$ cat config.mk
export PLATFORM = ihp-sg13g2
export DESIGN_NAME = video_timing_gen
export DESIGN_NICKNAME = d
export VERILOG_FILES = /design/src/rtl/video_timing_gen.sv
export SDC_FILE = /design/constraint.sdc
export NUM_CORES = 1
export LEC_CHECK = 0
export BUFFER_PORTS_ARGS = -buffer_cell sg13g2_buf_1
export CAP_MARGIN = 20
export CORE_MARGIN = 24
export CORE_UTILIZATION = 47
export DETAILED_ROUTE_END_ITERATION = 12
export HOLD_SLACK_MARGIN = 0.05
export PLACE_DENSITY = 0.8
export SETUP_SLACK_MARGIN = 0.15
export SLEW_MARGIN = 20
export SYNTH_ARGS = -nofsm -noshare
export SYNTH_HDL_FRONTEND = slang
export SYNTH_SLANG_ARGS = --single-unit
$ cat constraint.sdc
create_clock -name clk -period 1.1 [get_ports clk]
set_input_delay 0.22 -clock clk [delete_from_list [all_inputs] [get_ports clk]]
set_output_delay 0.22 -clock clk [all_outputs]
set_load 0.01 [all_outputs]
$ cat src/rtl/video_timing_gen.sv
// Pixel-rate raster timing: h/v counters with registered blank/sync flags, de, frame_start.
// Define VTG_SCROLL_EN to build the per-frame scroll accumulator; otherwise scroll is tied to 0.
module video_timing_gen #(
   parameter int H_TOTAL       = 640,
   parameter int H_BLANK_START = 310,
   parameter int H_BLANK_END   = 420,
   parameter int H_SYNC_START  = 336,
   parameter int H_SYNC_END    = 368,
   parameter int V_TOTAL       = 312,
   parameter int V_BLANK_START = 306,
   parameter int V_BLANK_END   = 2,
   parameter int V_SYNC_START  = 308,
   parameter int V_SYNC_END    = 0,
   parameter int SCROLL_STEP   = 6
) (
   input  logic       clk,
   input  logic       reset,
   input  logic       ce_pix,
   output logic [9:0] hc,
   output logic [8:0] vc,
   output logic       hblank,
   output logic       hsync,
   output logic       vblank,
   output logic       vsync,
   output logic       de,
   output logic       frame_start,
   output logic [9:0] scroll
);

   if (H_TOTAL < 1 || H_TOTAL > 1024 || V_TOTAL < 1 || V_TOTAL > 512 ||
       H_BLANK_START < 0 || H_BLANK_START >= H_TOTAL || H_BLANK_END < 0 || H_BLANK_END >= H_TOTAL ||
       H_SYNC_START  < 0 || H_SYNC_START  >= H_TOTAL || H_SYNC_END  < 0 || H_SYNC_END  >= H_TOTAL ||
       V_BLANK_START < 0 || V_BLANK_START >= V_TOTAL || V_BLANK_END < 0 || V_BLANK_END >= V_TOTAL ||
       V_SYNC_START  < 0 || V_SYNC_START  >= V_TOTAL || V_SYNC_END  < 0 || V_SYNC_END  >= V_TOTAL ||
       SCROLL_STEP < 0 || SCROLL_STEP > 1023) begin : g_bad_params
      $error("video_timing_gen: raster parameter out of range");
   end

   localparam logic [9:0] H_LAST = 10'(H_TOTAL - 1);
   localparam logic [8:0] V_LAST = 9'(V_TOTAL - 1);
   localparam logic [9:0] HBS    = 10'(H_BLANK_START);
   localparam logic [9:0] HBE    = 10'(H_BLANK_END);
   localparam logic [9:0] HSS    = 10'(H_SYNC_START);
   localparam logic [9:0] HSE    = 10'(H_SYNC_END);
   localparam logic [8:0] VBS    = 9'(V_BLANK_START);
   localparam logic [8:0] VBE    = 9'(V_BLANK_END);
   localparam logic [8:0] VSS    = 9'(V_SYNC_START);
   localparam logic [8:0] VSE    = 9'(V_SYNC_END);

   logic h_wrap;
   logic v_wrap;
   logic frame_wrap;

   assign h_wrap     = (hc == H_LAST);
   assign v_wrap     = (vc == V_LAST);
   assign frame_wrap = ce_pix && h_wrap && v_wrap;
   assign de         = !hblank && !vblank;

   // NOTE: state registers use non-blocking assignments so every compare sees the pre-edge counter.
   always_ff @(posedge clk or posedge reset) begin
      if (reset) begin
         hc          <= '0;
         vc          <= '0;
         hblank      <= 1'b0;
         hsync       <= 1'b0;
         vblank      <= 1'b1;
         vsync       <= 1'b0;
         frame_start <= 1'b0;
      end else begin
         frame_start <= frame_wrap;
         if (ce_pix) begin
            if (h_wrap) begin
               hc <= '0;
               vc <= v_wrap ? 9'd0 : vc + 9'd1;
            end else begin
               hc <= hc + 10'd1;
            end
            // Set is tested first so START==END leaves the flag stuck high.
            if (hc == HBS)      hblank <= 1'b1;
            else if (hc == HBE) hblank <= 1'b0;
            if (hc == HSS)      hsync  <= 1'b1;
            else if (hc == HSE) hsync  <= 1'b0;
            if (vc == VBS)      vblank <= 1'b1;
            else if (vc == VBE) vblank <= 1'b0;
            if (vc == VSS)      vsync  <= 1'b1;
            else if (vc == VSE) vsync  <= 1'b0;
         end
      end
   end

`ifdef VTG_SCROLL_EN
   localparam logic [9:0] SCROLL_INC = 10'(SCROLL_STEP);

   always_ff @(posedge clk or posedge reset) begin
      if (reset)           scroll <= '0;
      else if (frame_wrap) scroll <= scroll + SCROLL_INC;
   end
`else
   assign scroll = 10'd0;
`endif

endmodule
$ cat ihp-sg13g2_excerpts/config.mk
# Some lines of ihp-sg13g2/config.mk
# The design's config.mk overrides what is set with ?=.
export DONT_USE_CELLS += \
sg13g2_lgcp_1 \
sg13g2_sighold \
sg13g2_slgcp_1 \
sg13g2_dfrbp_2
export MIN_ROUTING_LAYER    ?= Metal2
export MAX_ROUTING_LAYER    ?= Metal5
$ cat ihp-sg13g2_excerpts/tech.lef
# Some lines of ihp-sg13g2/lef/sg13g2_tech.lef
LAYER Metal1
  TYPE ROUTING ;
  DIRECTION HORIZONTAL ;
  PITCH 0.42 ;
  WIDTH 0.16 ;
END Metal1
LAYER Metal2
  TYPE ROUTING ;
  DIRECTION VERTICAL ;
  PITCH 0.48 ;
  WIDTH 0.20 ;
END Metal2
LAYER Metal3
  TYPE ROUTING ;
  DIRECTION HORIZONTAL ;
  PITCH 0.42 ;
  WIDTH 0.20 ;
END Metal3
LAYER Metal4
  TYPE ROUTING ;
  DIRECTION VERTICAL ;
  PITCH 0.48 ;
  WIDTH 0.20 ;
END Metal4
LAYER Metal5
  TYPE ROUTING ;
  DIRECTION HORIZONTAL ;
  PITCH 0.42 ;
  WIDTH 0.20 ;
END Metal5
# Some lines of ihp-sg13g2/lef/sg13g2_stdcell.lef
SITE CoreSite
  CLASS CORE ;
  SIZE 0.48 BY 3.78 ;
END CoreSite
$ cat ihp-sg13g2_excerpts/setRC.tcl
# Some lines of ihp-sg13g2/setRC.tcl
# Resistance in kohm and capacitance in pF, per um of wire. Final timing uses extracted values instead.
set_layer_rc -layer Metal2 -resistance 2.53519E-03 -capacitance 1.69121E-04
set_layer_rc -layer Metal3 -resistance 1.54329E-03 -capacitance 1.82832E-04
set_layer_rc -layer Metal4 -resistance 6.31424E-04 -capacitance 1.66454E-04
set_layer_rc -layer Metal5 -resistance 6.84051E-04 -capacitance 8.57431E-05
set_wire_rc -signal -resistance 2.07259E-03 -capacitance 1.73072E-04
set_wire_rc -clock -resistance 2.48603E-03 -capacitance 1.44812E-04
$ cat ihp-sg13g2_excerpts/cells.lib
/* Excerpt of the cell library that the flow read, with its values unchanged. Cells: for some kinds
   of gate, the type with the most instances after synthesis of the first run. It also covers part
   of the worst setup path after synthesis of the first run. Delay tables are given for some arcs of
   that path, cut to the rows and columns near its slews and loads. Of an arc's conditions, only
   those that set its delay on the path are kept. Everything else is left out. */
/* ihp-sg13g2/lib/sg13g2_stdcell_typ_1p20V_25C.lib */
library (sg13g2_stdcell_typ_1p20V_25C) {
  delay_model : table_lookup;
  capacitive_load_unit (1,pf);
  leakage_power_unit : "1pW";
  time_unit : "1ns";
  voltage_unit : "1V";
  nom_temperature : 25;
  nom_voltage : 1.2;
  operating_conditions (sg13g2_stdcell_typ_1p20V_25C) {
    process : 1;
    temperature : 25;
    voltage : 1.2;
  }
  lu_table_template (TIMING_DELAY_7x7ds1) {
    variable_1 : input_net_transition;
    variable_2 : total_output_net_capacitance;
  }
  cell (sg13g2_and3_1) {
    area : 12.7008;
    pin (X) {
      direction : "output";
      function : "(A*B*C)";
      timing () {
        related_pin : "C";
        timing_sense : positive_unate;
        timing_type : combinational;
        cell_rise (TIMING_DELAY_7x7ds1) {
          index_1 ("0.174, 0.3294");
          index_2 ("0.001, 0.0234");
          values ( \
            "0.152779, 0.230248", \
            "0.18448, 0.264937" \
          );
        }
      }
    }
    pin (A) {
      direction : "input";
      capacitance : 0.00253572;
    }
    pin (B) {
      direction : "input";
      capacitance : 0.00251441;
    }
    pin (C) {
      direction : "input";
      capacitance : 0.00252248;
    }
  }
  cell (sg13g2_buf_1) {
    area : 7.2576;
    cell_leakage_power : 110.317;
    pin (X) {
      direction : "output";
      function : "A";
    }
    pin (A) {
      direction : "input";
      capacitance : 0.00226339;
    }
  }
  cell (sg13g2_dfrbpq_1) {
    area : 48.9888;
    cell_leakage_power : 510.516;
    pin (Q) {
      direction : "output";
      function : "IQ";
      timing () {
        related_pin : "CLK";
        timing_sense : non_unate;
        timing_type : rising_edge;
        cell_rise (TIMING_DELAY_7x7ds1) {
          index_1 ("0.0186, 0.0966, 0.174");
          index_2 ("0.0234, 0.039, 0.0648");
          values ( \
            "0.221556, 0.264872, 0.336742", \
            "0.259702, 0.303134, 0.374646", \
            "0.28525, 0.328671, 0.400172" \
          );
        }
      }
    }
    pin (CLK) {
      direction : "input";
      capacitance : 0.00276968;
    }
    pin (D) {
      direction : "input";
      capacitance : 0.00141962;
    }
    pin (RESET_B) {
      direction : "input";
      capacitance : 0.00508666;
    }
    ff (IQ,IQN) {
      clear : "RESET_B'";
      clocked_on : "CLK";
      next_state : "D";
    }
  }
  cell (sg13g2_nand2_1) {
    area : 7.2576;
    cell_leakage_power : 81.2456;
    pin (Y) {
      direction : "output";
      function : "!(A*B)";
    }
    pin (A) {
      direction : "input";
      capacitance : 0.00288593;
    }
    pin (B) {
      direction : "input";
      capacitance : 0.00297812;
    }
  }
  cell (sg13g2_nand3_1) {
    area : 9.072;
    pin (Y) {
      direction : "output";
      function : "!(A*B*C)";
      timing () {
        related_pin : "A";
        timing_sense : negative_unate;
        timing_type : combinational;
        cell_fall (TIMING_DELAY_7x7ds1) {
          index_1 ("0.0966, 0.174, 0.3294");
          index_2 ("0.001, 0.0234, 0.039");
          values ( \
            "0.0694206, 0.217081, 0.310674", \
            "0.0856332, 0.252329, 0.347774", \
            "0.108146, 0.311207, 0.416124" \
          );
        }
      }
    }
    pin (A) {
      direction : "input";
      capacitance : 0.00287977;
    }
    pin (B) {
      direction : "input";
      capacitance : 0.00300949;
    }
    pin (C) {
      direction : "input";
      capacitance : 0.00297917;
    }
  }
  cell (sg13g2_nor2_1) {
    area : 7.2576;
    cell_leakage_power : 82.9235;
    pin (Y) {
      direction : "output";
      function : "!(A+B)";
    }
    pin (A) {
      direction : "input";
      capacitance : 0.00304068;
    }
    pin (B) {
      direction : "input";
      capacitance : 0.00291906;
    }
  }
  cell (sg13g2_nor4_2) {
    area : 21.7728;
    pin (Y) {
      direction : "output";
      function : "!(A+B+C+D)";
      timing () {
        related_pin : "A";
        timing_sense : negative_unate;
        timing_type : combinational;
        cell_rise (TIMING_DELAY_7x7ds1) {
          index_1 ("0.174, 0.3294");
          index_2 ("0.001, 0.0468");
          values ( \
            "0.153314, 0.431654", \
            "0.175937, 0.465974" \
          );
        }
      }
    }
    pin (A) {
      direction : "input";
      capacitance : 0.00575888;
    }
    pin (B) {
      direction : "input";
      capacitance : 0.00571716;
    }
    pin (C) {
      direction : "input";
      capacitance : 0.00567206;
    }
    pin (D) {
      direction : "input";
      capacitance : 0.00553397;
    }
  }
  cell (sg13g2_xnor2_1) {
    area : 14.5152;
    pin (Y) {
      direction : "output";
      function : "!(A^B)";
      timing () {
        related_pin : "B";
        timing_sense : positive_unate;
        timing_type : combinational;
        when : "A";
        cell_fall (TIMING_DELAY_7x7ds1) {
          index_1 ("0.0966, 0.174, 0.3294");
          index_2 ("0.001, 0.0234");
          values ( \
            "0.103958, 0.197621", \
            "0.124748, 0.219568", \
            "0.154555, 0.252014" \
          );
        }
      }
    }
    pin (A) {
      direction : "input";
      capacitance : 0.00562179;
    }
    pin (B) {
      direction : "input";
      capacitance : 0.00508831;
    }
  }
}
==> Cells and area after synthesis of the first run, for the excerpt's cell types <==
{ "synth_cell_usage": {"columns": ["lib_cell", "n", "total_area_um2"], "rows": [
  ["dfrbpq_1", 24, 1175.7],
  ["nand2_1", 12, 87.1],
  ["nor2_1", 12, 87.1],
  ["buf_1", 11, 79.8],
  ["xnor2_1", 9, 130.6],
  ["nand3_1", 4, 36.3],
  ["and3_1", 2, 25.4],
  ["nor4_2", 1, 21.8],
  ["other types (15)", 63, 671.3],
  ["total", 138, 2315.1]
]} }

==> Slew, load and delay along the worst setup path after synthesis of the first run <==
No wires, ideal clock.
{ "synth_path_start": {"path_type": "register -> register", "launch_clk_at_ns": 0.0000} }
{ "synth_path_arcs": {"columns": ["lib_cell", "arc", "edges", "in_slew_ns", "load_pF", "cell_delay_ns"], "rows": [
  ["dfrbpq_1", "CLK to Q", "rise to rise", 0.0000, 0.0339, 0.2417],
  ["nand3_1", "A to Y", "rise to fall", 0.1453, 0.0211, 0.2229],
  ["nor4_2", "A to Y", "fall to rise", 0.2043, 0.0183, 0.2638],
  ["and3_1", "C to X", "rise to rise", 0.2185, 0.0094, 0.1911],
  ["nand4_1", "C to Y", "rise to fall", 0.0588, 0.0051, 0.1251],
  ["xnor2_1", "B to Y", "fall to fall", 0.1087, 0.0014, 0.1090]
]} }
{ "synth_path_end": {"arrival_ns": 1.1536, "required_time_ns": 0.9758, "slack_ns": -0.1777} }

==> reports/metrics.csv, run 1 <==
metric,value,unit
synth warn,1,
worst r2r src,hc[5],
hold_buf cts,0,
vias in the first global route,1145,
"delay-heaviest family, CP",simple AND/OR/NAND/NOR gates,
flop and latch count out of synthesis,24,
failing checks,setup timing,
Setup-failing EPs final,8,
Worst EP arrival,1.32,ns
# port buffers,27,
RD Place Congestion,0.5035,
final worst path period share,113.7,%
CP Buf/Inv Count,1,
Post-Syn Instances,138,
ant diodes,0,
slowest cell on the critical path,nand4_1,
area share of the largest cell type after synthesis,50.78,%
worst setup path start,hc[5],
RSZ-0062 raised after global routing,yes,
Vias/cell,5.889,
hold path start,hsync,
CORE AREA,4503,µm²
Worst-Skew Late Latency,0.19,ns
Ports,38,
n_taps,0,
top cell type by total area after synthesis,dfrbpq_1,
Worst Max-Slew Pin Slew,0.2794,ns
Rel. slew slack,88.86,%
Final HPWL DP,3679,µm
Max Fclk,799.6,MHz
largest net degree at the start of global routing,9,
delay of the slowest critical-path stage,0.21,ns
CP Cell Sequence,"nand4_1, buf_1, nor4_2, and3_1, nand4_1, xnor2_1",
antenna violations before repair,0,
CP max FO,3,
Worst Skew,0.003358,ns
routed len/inst,25.73,µm
DIE AREA,13970,µm²
nets,202,
Tmin final,1.251,ns
Worst EP required,1.17,ns
DRC,0,
1st-iter DRT viols,87,
post-route ant nets,0,
"Core Util, Final",64.42,%
"commonest non-fill, non-tap cell in the layout",buf_1,
clk root buf,buf_4,
maximum clock path buffer count,2,
"Reg clk slew, reported paths",0.04,ns
Initial Util,51.41,%
Worst Hold Class,flip-flop to flip-flop,
Die Height,118.2,µm
Setup Total Neg Slack,-0.3078,ns
mean post-synth cell area,16.78,µm²
CTS tree,built,
DRT Pass-1 Iters,4,
Num Clock Sinks,24,
synthesized area,2315,µm²
status,"finished, violations left",
FP Rows,17,
Power Dens Cells,784.7,nW/µm²
max-fanout violation count,0,
htree depth,2,
most frequent cells in the layout,"50 x buf_1, 20 x dfrbpq_1, 10 x tielo, 9 x nand4_1, 9 x xnor2_1",
Netlist cell types,23,
ys flop type,dfrbpq_1,
Leak,117.5,nW
max-cap violations,0,
vias,1172,
crit path launch type,flip-flop,
Final Hold Viols,0,
final worst-path setup slack,-0.1506,ns
CP endpoint kind,flip-flop,
kind of critical path,flip-flop to flip-flop,
area grow syn2layout,25.31,%
share of post-route cells with drive strength above 1,17.09,%
sequential share of the synthesized area,50.78,%
worst vdd ir,0.006372,V
DIE WIDTH,118.2,µm
dominant cells by area after synthesis,"dfrbpq_1 51%, xnor2_1 5.6%, nand4_1 4.2%",
Total Wirelength,5120,µm
pre-CTS WS,-0.1568,ns
CTS buffer count,5,
"most used cell, CP",nand4_1,
All-Layer GR Usage,4.868,%
first-pass GRT wire length,7624,µm
grt total ovfl,0,
fin. max-slew vios,0,
## flip-flops by register name (all words and copies together) (netlist names)
| register | flops |
|---|---|
| vc | 9 |
| vblank | 1 |
| hc | 10 |
| frame_start | 1 |
| hsync | 1 |
| vsync | 1 |
| hblank | 1 |
## kinds of logic (layout without fill, tap and decap cells)
family | after synthesis | count (layout) | synth area share, %
flip-flops | 24 | 24 | 50.78
other | 1 | 10 | 0.3135
XOR/XNOR | 14 | 14 | 8.778
multiplexers | 2 | 2 | 1.567
AND/OR/NAND/NOR | 64 | 64 | 25.63
AO/OA/AOI/OAI | 11 | 11 | 4.544
buffers and inverters | 22 | 74 | 8.386
## synthesized netlist by cell type (2+ instances only)
cell type / n
xnor2_1: 9
nor2_1: 12
nand3b_1: 4
nand3_1: 4
inv_1: 8
and3_1: 2
nor4_1: 3
buf_8: 3
dfrbpq_1: 24
nand2b_1: 7
o21ai_1: 7
a21oi_1: 2
nand4_1: 9
nand2_1: 12
nor3_1: 7
xor2_1: 5
mux2_1: 2
buf_1: 11
and2_1: 3
## layout make-up
class,instances,area [µm²]
Clock buffer,7,87.09
Timing Repair Buffer,59,511.7
Sequential cell,24,1183
Fill cell,215,1602
Multi-Input combinational cell,91,1003
Inverter,8,43.55
Tie cell,10,72.58
## power breakdown
part	switching (W)	total, W	internal, W
sequential	0.0000343	0.00137	0.00133
clock	0.000183	0.000371	0.000188
combinational	0.000309	0.000536	0.000227
## metrics by stage
stage,cell area [µm²],hold slack (ns),total power [W],cells
floorplan,2384,0.2872,0.001689,147
global placement,2582,0.2745,0.001782,180
detailed placement,2582,0.2762,0.001792,180
CTS,2789,0.2884,0.002214,193
global route,2901,0.2981,0.002372,199
finish,2901,0.2820,0.002277,199
## worst register-to-register path: cells and delay by family (launching register included)
kind                   cells  stage delay [ns]
flip-flops                 1             0.19
XOR/XNOR                   1             0.14
buffers and inverters      1             0.12
AND/OR/NAND/NOR            4             0.69
## metal layers
| layer | global-route usage, % | vias to the layer above | wire length (µm) |
|---|---|---|---|
| Metal1 | - | 589 | - |
| Metal2 | 13.06 | 544 | 2759 |
| Metal3 | 7.117 | 39 | 2189 |
| Metal4 | 0 | 0 | 171 |
| Metal5 | 0 | - | 0 |
## worst paths after layout
path	slack [ns]	to	depth (start not counted)
max in group asynchronous	0.51	hsync	3
hold reg to reg	0.28	hsync	2
setup / recovery	-0.15	vc[7]	6
setup reg to reg	-0.15	vc[7]	6
hold / removal	0.28	hsync	2
min in group asynchronous	0.29	vc[4]	2
## timing repair
action                     CTS  global route
setup buffers                6             6
setup endpoints to repair   15            19
gates resized for setup     14            15
pin swaps                    9            12
(Power assumes the default switching activity.)
==> run 2: changes to the inputs <==
Settings changed: ABC_AREA set to 1.
==> reports/metrics.csv, run 2 <==
metric,value,unit,change
status,"complete, no violations",,
Metal2 wire length,2954,µm,+7.1%
antenna violations before repair,0,,unchanged
Final HPWL DP,3841,µm,+4.4%
Post-Syn Instances,155,,+12%
mean post-synth cell area,15.00,µm²,-11%
Leak,100.4,nW,-15%
1st-iter DRT viols,79,,-9.2%
Total Wirelength,5383,µm,+5.1%
first-pass GRT wire length,7984,µm,+4.7%
flop and latch count out of synthesis,24,,unchanged
Initial Util,51.61,%,+0.20 points
RD Place Congestion,0.5021,,-0.28%
CORE AREA,4503,µm²,unchanged
# port buffers,27,,unchanged
Setup Total Neg Slack,0,ns,+0.3078 ns
most frequent cells in the layout,"64 x buf_1, 17 x nand2_1, 14 x dfrbpq_2, 12 x inv_1, 11 x nand3_1",,
Power Dens Cells,809.6,nW/µm²,+3.2%
clk root buf,buf_4,,
ys flop type,dfrbpq_1,,
Metal4 WL,214,µm,+25%
worst vdd ir,0.008887,V,+39%
dominant cells by area after synthesis,"dfrbpq_1 51%, nand2_1 6.6%, xnor2_1 5.0%",,
Final Hold Viols,0,,unchanged
synth warn,1,,unchanged
sequential share of the synthesized area,50.59,%,-0.20 points
FP Rows,17,,unchanged
hold_buf cts,0,,unchanged
CTS buffer count,5,,unchanged
top sig layer,Metal4,,
DIE WIDTH,118.3,µm,+0.11%
DIE AREA,14000,µm²,+0.23%
Worst EP required,1.17,ns,about the same
top-count cell post-synth,dfrbpq_1,,
placed cell area,2669,µm²,+3.4%
"commonest non-fill, non-tap cell in the layout",buf_1,,
Vias/cell,5.481,,-6.9%
vias in the first global route,1226,,+7.1%
design area,3112,µm²,+7.3%
Setup-failing EPs final,0,,-8
Worst EP arrival,1.05,ns,-0.27 ns
htree depth,2,,unchanged
Max Fclk,1017,MHz,+27%
worst hold path depth,2,,unchanged
largest net degree at the start of global routing,9,,unchanged
top cell type by total area after synthesis,dfrbpq_1,,
biggest regs,"hc: 10 flops, vc: 9 flops",,
Num Clock Sinks,24,,unchanged
DRT Pass-1 Iters,4,,unchanged
area share of the largest cell type after synthesis,50.59,%,-0.20 points
Worst Skew,0.002624,ns,-0.0007345 ns
Metal3 WL,2214,µm,+1.1%
post-route ant nets,0,,unchanged
Worst Hold Class,flip-flop to flip-flop,,
fin. max-slew vios,0,,unchanged
max FFs per register,10,,unchanged
vias,1277,,+9.0%
kind of critical path,flip-flop to flip-flop,,
"Reg clk slew, reported paths",0.05,ns,about the same
Ports,38,,unchanged
CP endpoint kind,flip-flop,,
CP max FO,5,,+2
grt total ovfl,0,,unchanged
DRC,0,,unchanged
Commonest cells post-synth,"24 x dfrbpq_1, 21 x nand2_1, 16 x inv_1",,
r2r worst-path depth,6,,unchanged
maximum clock path buffer count,2,,unchanged
Tmin final,0.9833,ns,-0.2673 ns
routed len/inst,23.10,µm,-10%
share of post-route cells with drive strength above 1,25.32,%,+8.2 points
max-cap violations,0,,unchanged
n_taps,0,,unchanged
final worst path period share,89.39,%,-24 points
Worst-Skew Late Latency,0.19,ns,about the same
"Most flops, register",hc,,
Rel. slew slack,90.90,%,+2.0 points
ant diodes,0,,unchanged
All-Layer GR Usage,5.174,%,+0.31 points
synthesized area,2324,µm²,+0.39%
Netlist cell types,21,,-8.7%
RSZ-0062 raised after global routing,yes,,
CTS tree,built,,
max-fanout violation count,0,,unchanged
Worst Max-Slew Pin Slew,0.2281,ns,-0.05130 ns
nets,235,,+16%
crit path launch type,flip-flop,,
area grow syn2layout,33.88,%,
Die Height,118.3,µm,+0.11%
run 2: cell types whose count changed in the layout (fill, tap and decap cells not counted), sizes merged, moves of 4 or more:
| cell | previous run | this run |
|---|---|---|
| buf | 66 | 79 |
| inv | 8 | 20 |
| nand2 | 12 | 23 |
| nand3 | 4 | 11 |
| nor3 | 7 | 12 |
| nand2b | 7 | 3 |
| nand3b | 4 | 0 |
run 2: routing by layer:
layer / vias to the layer above / global-route usage [%]
Metal1: 663 / -
Metal3: 44 / 7.732
Metal5: - / 0
Metal2: 570 / 13.56
Metal4: 0 / 0.1002
run 2: where the power goes:
group          internal (W)  total (W)  switching [W]
Clock              0.000198   0.000394       0.000196
Sequential          0.00140    0.00147      0.0000745
Combinational      0.000260   0.000653       0.000393
run 2: through the flow:
step	hold slack, ns	total power (W)	utilization (%)	worst slack [ns]	std cells
2_1_floorplan	0.2917	0.001792	-	0.1087	164
3_3_place_gp	0.2765	0.001969	59.27	0.09684	195
3_5_place_dp	0.2804	0.001995	59.27	0.04430	195
4_1_cts	0.2932	0.002439	64.71	0.1327	216
5_1_grt	0.3095	0.002642	69.10	0.03185	233
6_report	0.2895	0.002519	69.10	0.1167	233
run 2: layout make-up:
| type | count | area [µm²] |
|---|---|---|
| timing repair buffer | 71 | 547.9 |
| fill | 237 | 1392 |
| tie | 10 | 72.58 |
| inverter | 20 | 137.9 |
| sequential | 24 | 1201 |
| clock buffer | 8 | 94.35 |
| multi-input combinational | 100 | 1058 |
run 2: kinds of logic after synthesis:
family	share of synthesized area (%)
and+or+nand+nor	29.98
buffers and inverters	8.119
DFF	50.59
xor gates and xnor gates	7.494
AOI/OAI and AO/OA	3.513
other	0.3123
run 2: what timing repair did:
item	CTS	global route
cloned	0	0
endpoints found under the setup margin	15	18
setup buffers	13	17
gates resized for setup	11	23
pin swaps	8	11
endpoints found under the hold margin	0	0
run 2: worst max-delay path, stage by stage, from the launching register on:
cell and delay, ns:
dfrbpq_2 0.20, inv_2 0.06, nor4_2 0.16, nand2_2 0.12, buf_1 0.11, nor3_2 0.10, xnor2_1 0.11
run 2: final timing paths:
path | from | to | slack [ns]
setup / recovery | hc[3] | hc[8] | 0.12
hold / removal | vsync | vsync | 0.29
setup reg to reg | hc[3] | hc[8] | 0.12
hold reg to reg | vsync | vsync | 0.29
max in group asynchronous | reset | vblank | 0.54
min in group asynchronous | reset | vc[7] | 0.34
==> run 3: changes to the inputs <==
==> constraint.sdc (replaced) <==
create_clock -name clk -period 1.1 [get_ports clk]
set_input_delay 0.11 -clock clk [delete_from_list [all_inputs] [get_ports clk]]
set_output_delay 0.11 -clock clk [all_outputs]
set_load 0.01 [all_outputs]
==> reports/metrics.csv, run 3 (synthesis gave the netlist of run 2 again) <==
metric,value,unit,change
vias,1289,,+0.94%
kind of critical path,flip-flop to flip-flop,,
htree depth,2,,unchanged
Finished Layout Cells,223,,-4.3%
Worst Skew,0.002142,ns,-0.0004818 ns
# port buffers,27,,unchanged
antenna violations before repair,0,,unchanged
Sw Ratio,26.67,%,+0.35 points
All-Layer GR Usage,5.443,%,+0.27 points
worst vdd ir,0.005457,V,-39%
hold_buf cts,0,,unchanged
Worst Max-Slew Pin Slew,0.2440,ns,+0.01595 ns
failing checks,setup timing,,
crit path launch type,flip-flop,,
FP Rows,17,,unchanged
Vias/cell,5.780,,+5.5%
DIE AREA,14000,µm²,unchanged
Placed Instances,191,,-2.1%
routed len/inst,25.45,µm,+10%
"Core Util, Final",67.65,%,-1.5 points
Max Fclk,882.2,MHz,-13%
Hold WS,0.1822,ns,-0.1072 ns
Flop pwr share,60.1,%,+1.7 points
max-fanout violation count,0,,unchanged
max-cap violations,0,,unchanged
"Reg clk slew, reported paths",0.05,ns,about the same
final worst-path setup slack,-0.03356,ns,-0.1502 ns
Rel. slew slack,90.27,%,-0.64 points
cell internal pwr,0.001834,W,-1.2%
DRT Pass-1 Iters,4,,unchanged
Worst-Skew Late Latency,0.19,ns,about the same
Tmin final,1.134,ns,+0.1502 ns
Leak,108.0,nW,+7.5%
"Most flops, register",hc,,
Switch Pwr,0.0006670,W,+0.57%
Worst Hold Class,primary input to flip-flop,,
ant diodes,0,,unchanged
pre-CTS WS,0.04878,ns,+0.004476 ns
CTS tree,built,,
Final Hold Viols,0,,unchanged
nets,225,,-4.3%
biggest regs,"hc: 10 flops, vc: 9 flops",,
CP endpoint kind,flip-flop,,
Final HPWL DP,3822,µm,-0.50%
maximum clock path buffer count,2,,unchanged
CP max FO,8,,+3
CTS buffer count,5,,unchanged
largest net degree at the start of global routing,9,,unchanged
post-route ant nets,0,,unchanged
Worst EP arrival,1.20,ns,+0.15 ns
Initial Util,51.61,%,unchanged
Num Clock Sinks,24,,unchanged
fin. max-slew vios,0,,unchanged
power share of the combinational group,24.2,%,-1.7 points
Worst EP required,1.17,ns,about the same
DRC,0,,unchanged
most frequent cells in the layout,"55 x buf_1, 14 x nand2_1, 13 x nor2_1, 13 x dfrbpq_1, 12 x inv_1",,
clock power share,15.8,%,+0.2 points
CORE AREA,4503,µm²,unchanged
share of post-route cells with drive strength above 1,25.11,%,-0.21 points
RSZ-0062 raised after global routing,yes,,
Die Height,118.3,µm,unchanged
status,"finished, violations left",,
Setup-failing EPs final,4,,+4
first-pass GRT wire length,8366,µm,+4.8%
final worst path period share,103.1,%,+14 points
Total Wirelength,5675,µm,+5.4%
# fillers,214,,-9.7%
max FFs per register,10,,unchanged
clk root buf,buf_4,,
area grow syn2layout,31.07,%,
Ports,38,,unchanged
n_taps,0,,unchanged
grt total ovfl,0,,unchanged
RD Place Congestion,0.5131,,+2.2%
DIE WIDTH,118.3,µm,unchanged
vias in the first global route,1254,,+2.3%
Setup Total Neg Slack,-0.05769,ns,-0.05769 ns
1st-iter DRT viols,82,,+3.8%
Power Dens Cells,820.9,nW/µm²,+1.4%
"commonest non-fill, non-tap cell in the layout",buf_1,,
[run 3: changes by cell type in the layout (fill, tap and decap cells not counted), moves of 2 or more]
| cell | change |
|---|---|
| buf_1 | -9 |
| buf_2 | -2 |
| dfrbpq_1 | +3 |
| dfrbpq_2 | -3 |
| inv_4 | -2 |
| nand2_1 | -3 |
| nand2_2 | +3 |
| nor2_1 | +3 |
| nor2_2 | -3 |
[run 3: power by group through the flow]
stage | clock [W] | sequential (W) | combinational [W]
global route | 0.000434 | 0.00152 | 0.000668
global placement | 0 | 0.00150 | 0.000463
finish | 0.000394 | 0.00150 | 0.000605
detailed placement | 0 | 0.00151 | 0.000474
floorplan | 0 | 0.00153 | 0.000260
CTS | 0.000399 | 0.00150 | 0.000538
[run 3: final cells by class]
class | count | area [µm²] | area share, %
inverters | 20 | 141.5 | 4.646
multi-input cells | 100 | 1063 | 34.90
flip-flops and latches | 24 | 1196 | 39.25
repair buffers | 61 | 479.0 | 15.72
clock buffers | 8 | 94.35 | 3.097
tie cells | 10 | 72.58 | 2.382
[run 3: worst paths after layout]
kind | from | slack [ns] | cells after the start | to
worst max register to register | hc[1] | -0.03 | 8 | vc[3]
min in group asynchronous | reset | 0.25 | 2 | hc[1]
worst min-delay path | ce_pix | 0.18 | 3 | hc[0]
max in group asynchronous | reset | 0.64 | 3 | hsync
worst max-delay path | hc[1] | -0.03 | 8 | vc[3]
worst min register to register | vsync | 0.29 | 2 | vsync
[run 3: per-layer routing]
layer,part of all wire [%],track usage [%],vias up,wire (µm)
Metal4,7.9,0.3006,2,448
Metal5,0.30,0,-,17
Metal1,-,-,642,-
Metal3,37,7.245,87,2126
Metal2,54,15.23,558,3082
[run 3: what timing repair did]
action	4_1_cts	5_1_grt
pin swaps	8	7
endpoints found under the setup margin	13	18
resized for setup	14	19
setup buffers	16	8
[run 3: per-stage QoR]
| stage | cell area, µm² | total power, W |
|---|---|---|
| floorplan | 2424 | 0.001792 |
| global placement | 2625 | 0.001964 |
| detailed placement | 2625 | 0.001985 |
| CTS | 2899 | 0.002433 |
| global route | 3046 | 0.002620 |
| finish | 3046 | 0.002501 |
[run 3: worst max-delay path, cell delays in order (launching register included)]
cell and delay (ns):
dfrbpq_2 0.21, nand2_2 0.09, buf_1 0.10, nor3_2 0.10, nand2_2 0.09, nor3_2 0.16
buf_8 0.14, nand3_1 0.08, o21ai_1 0.05
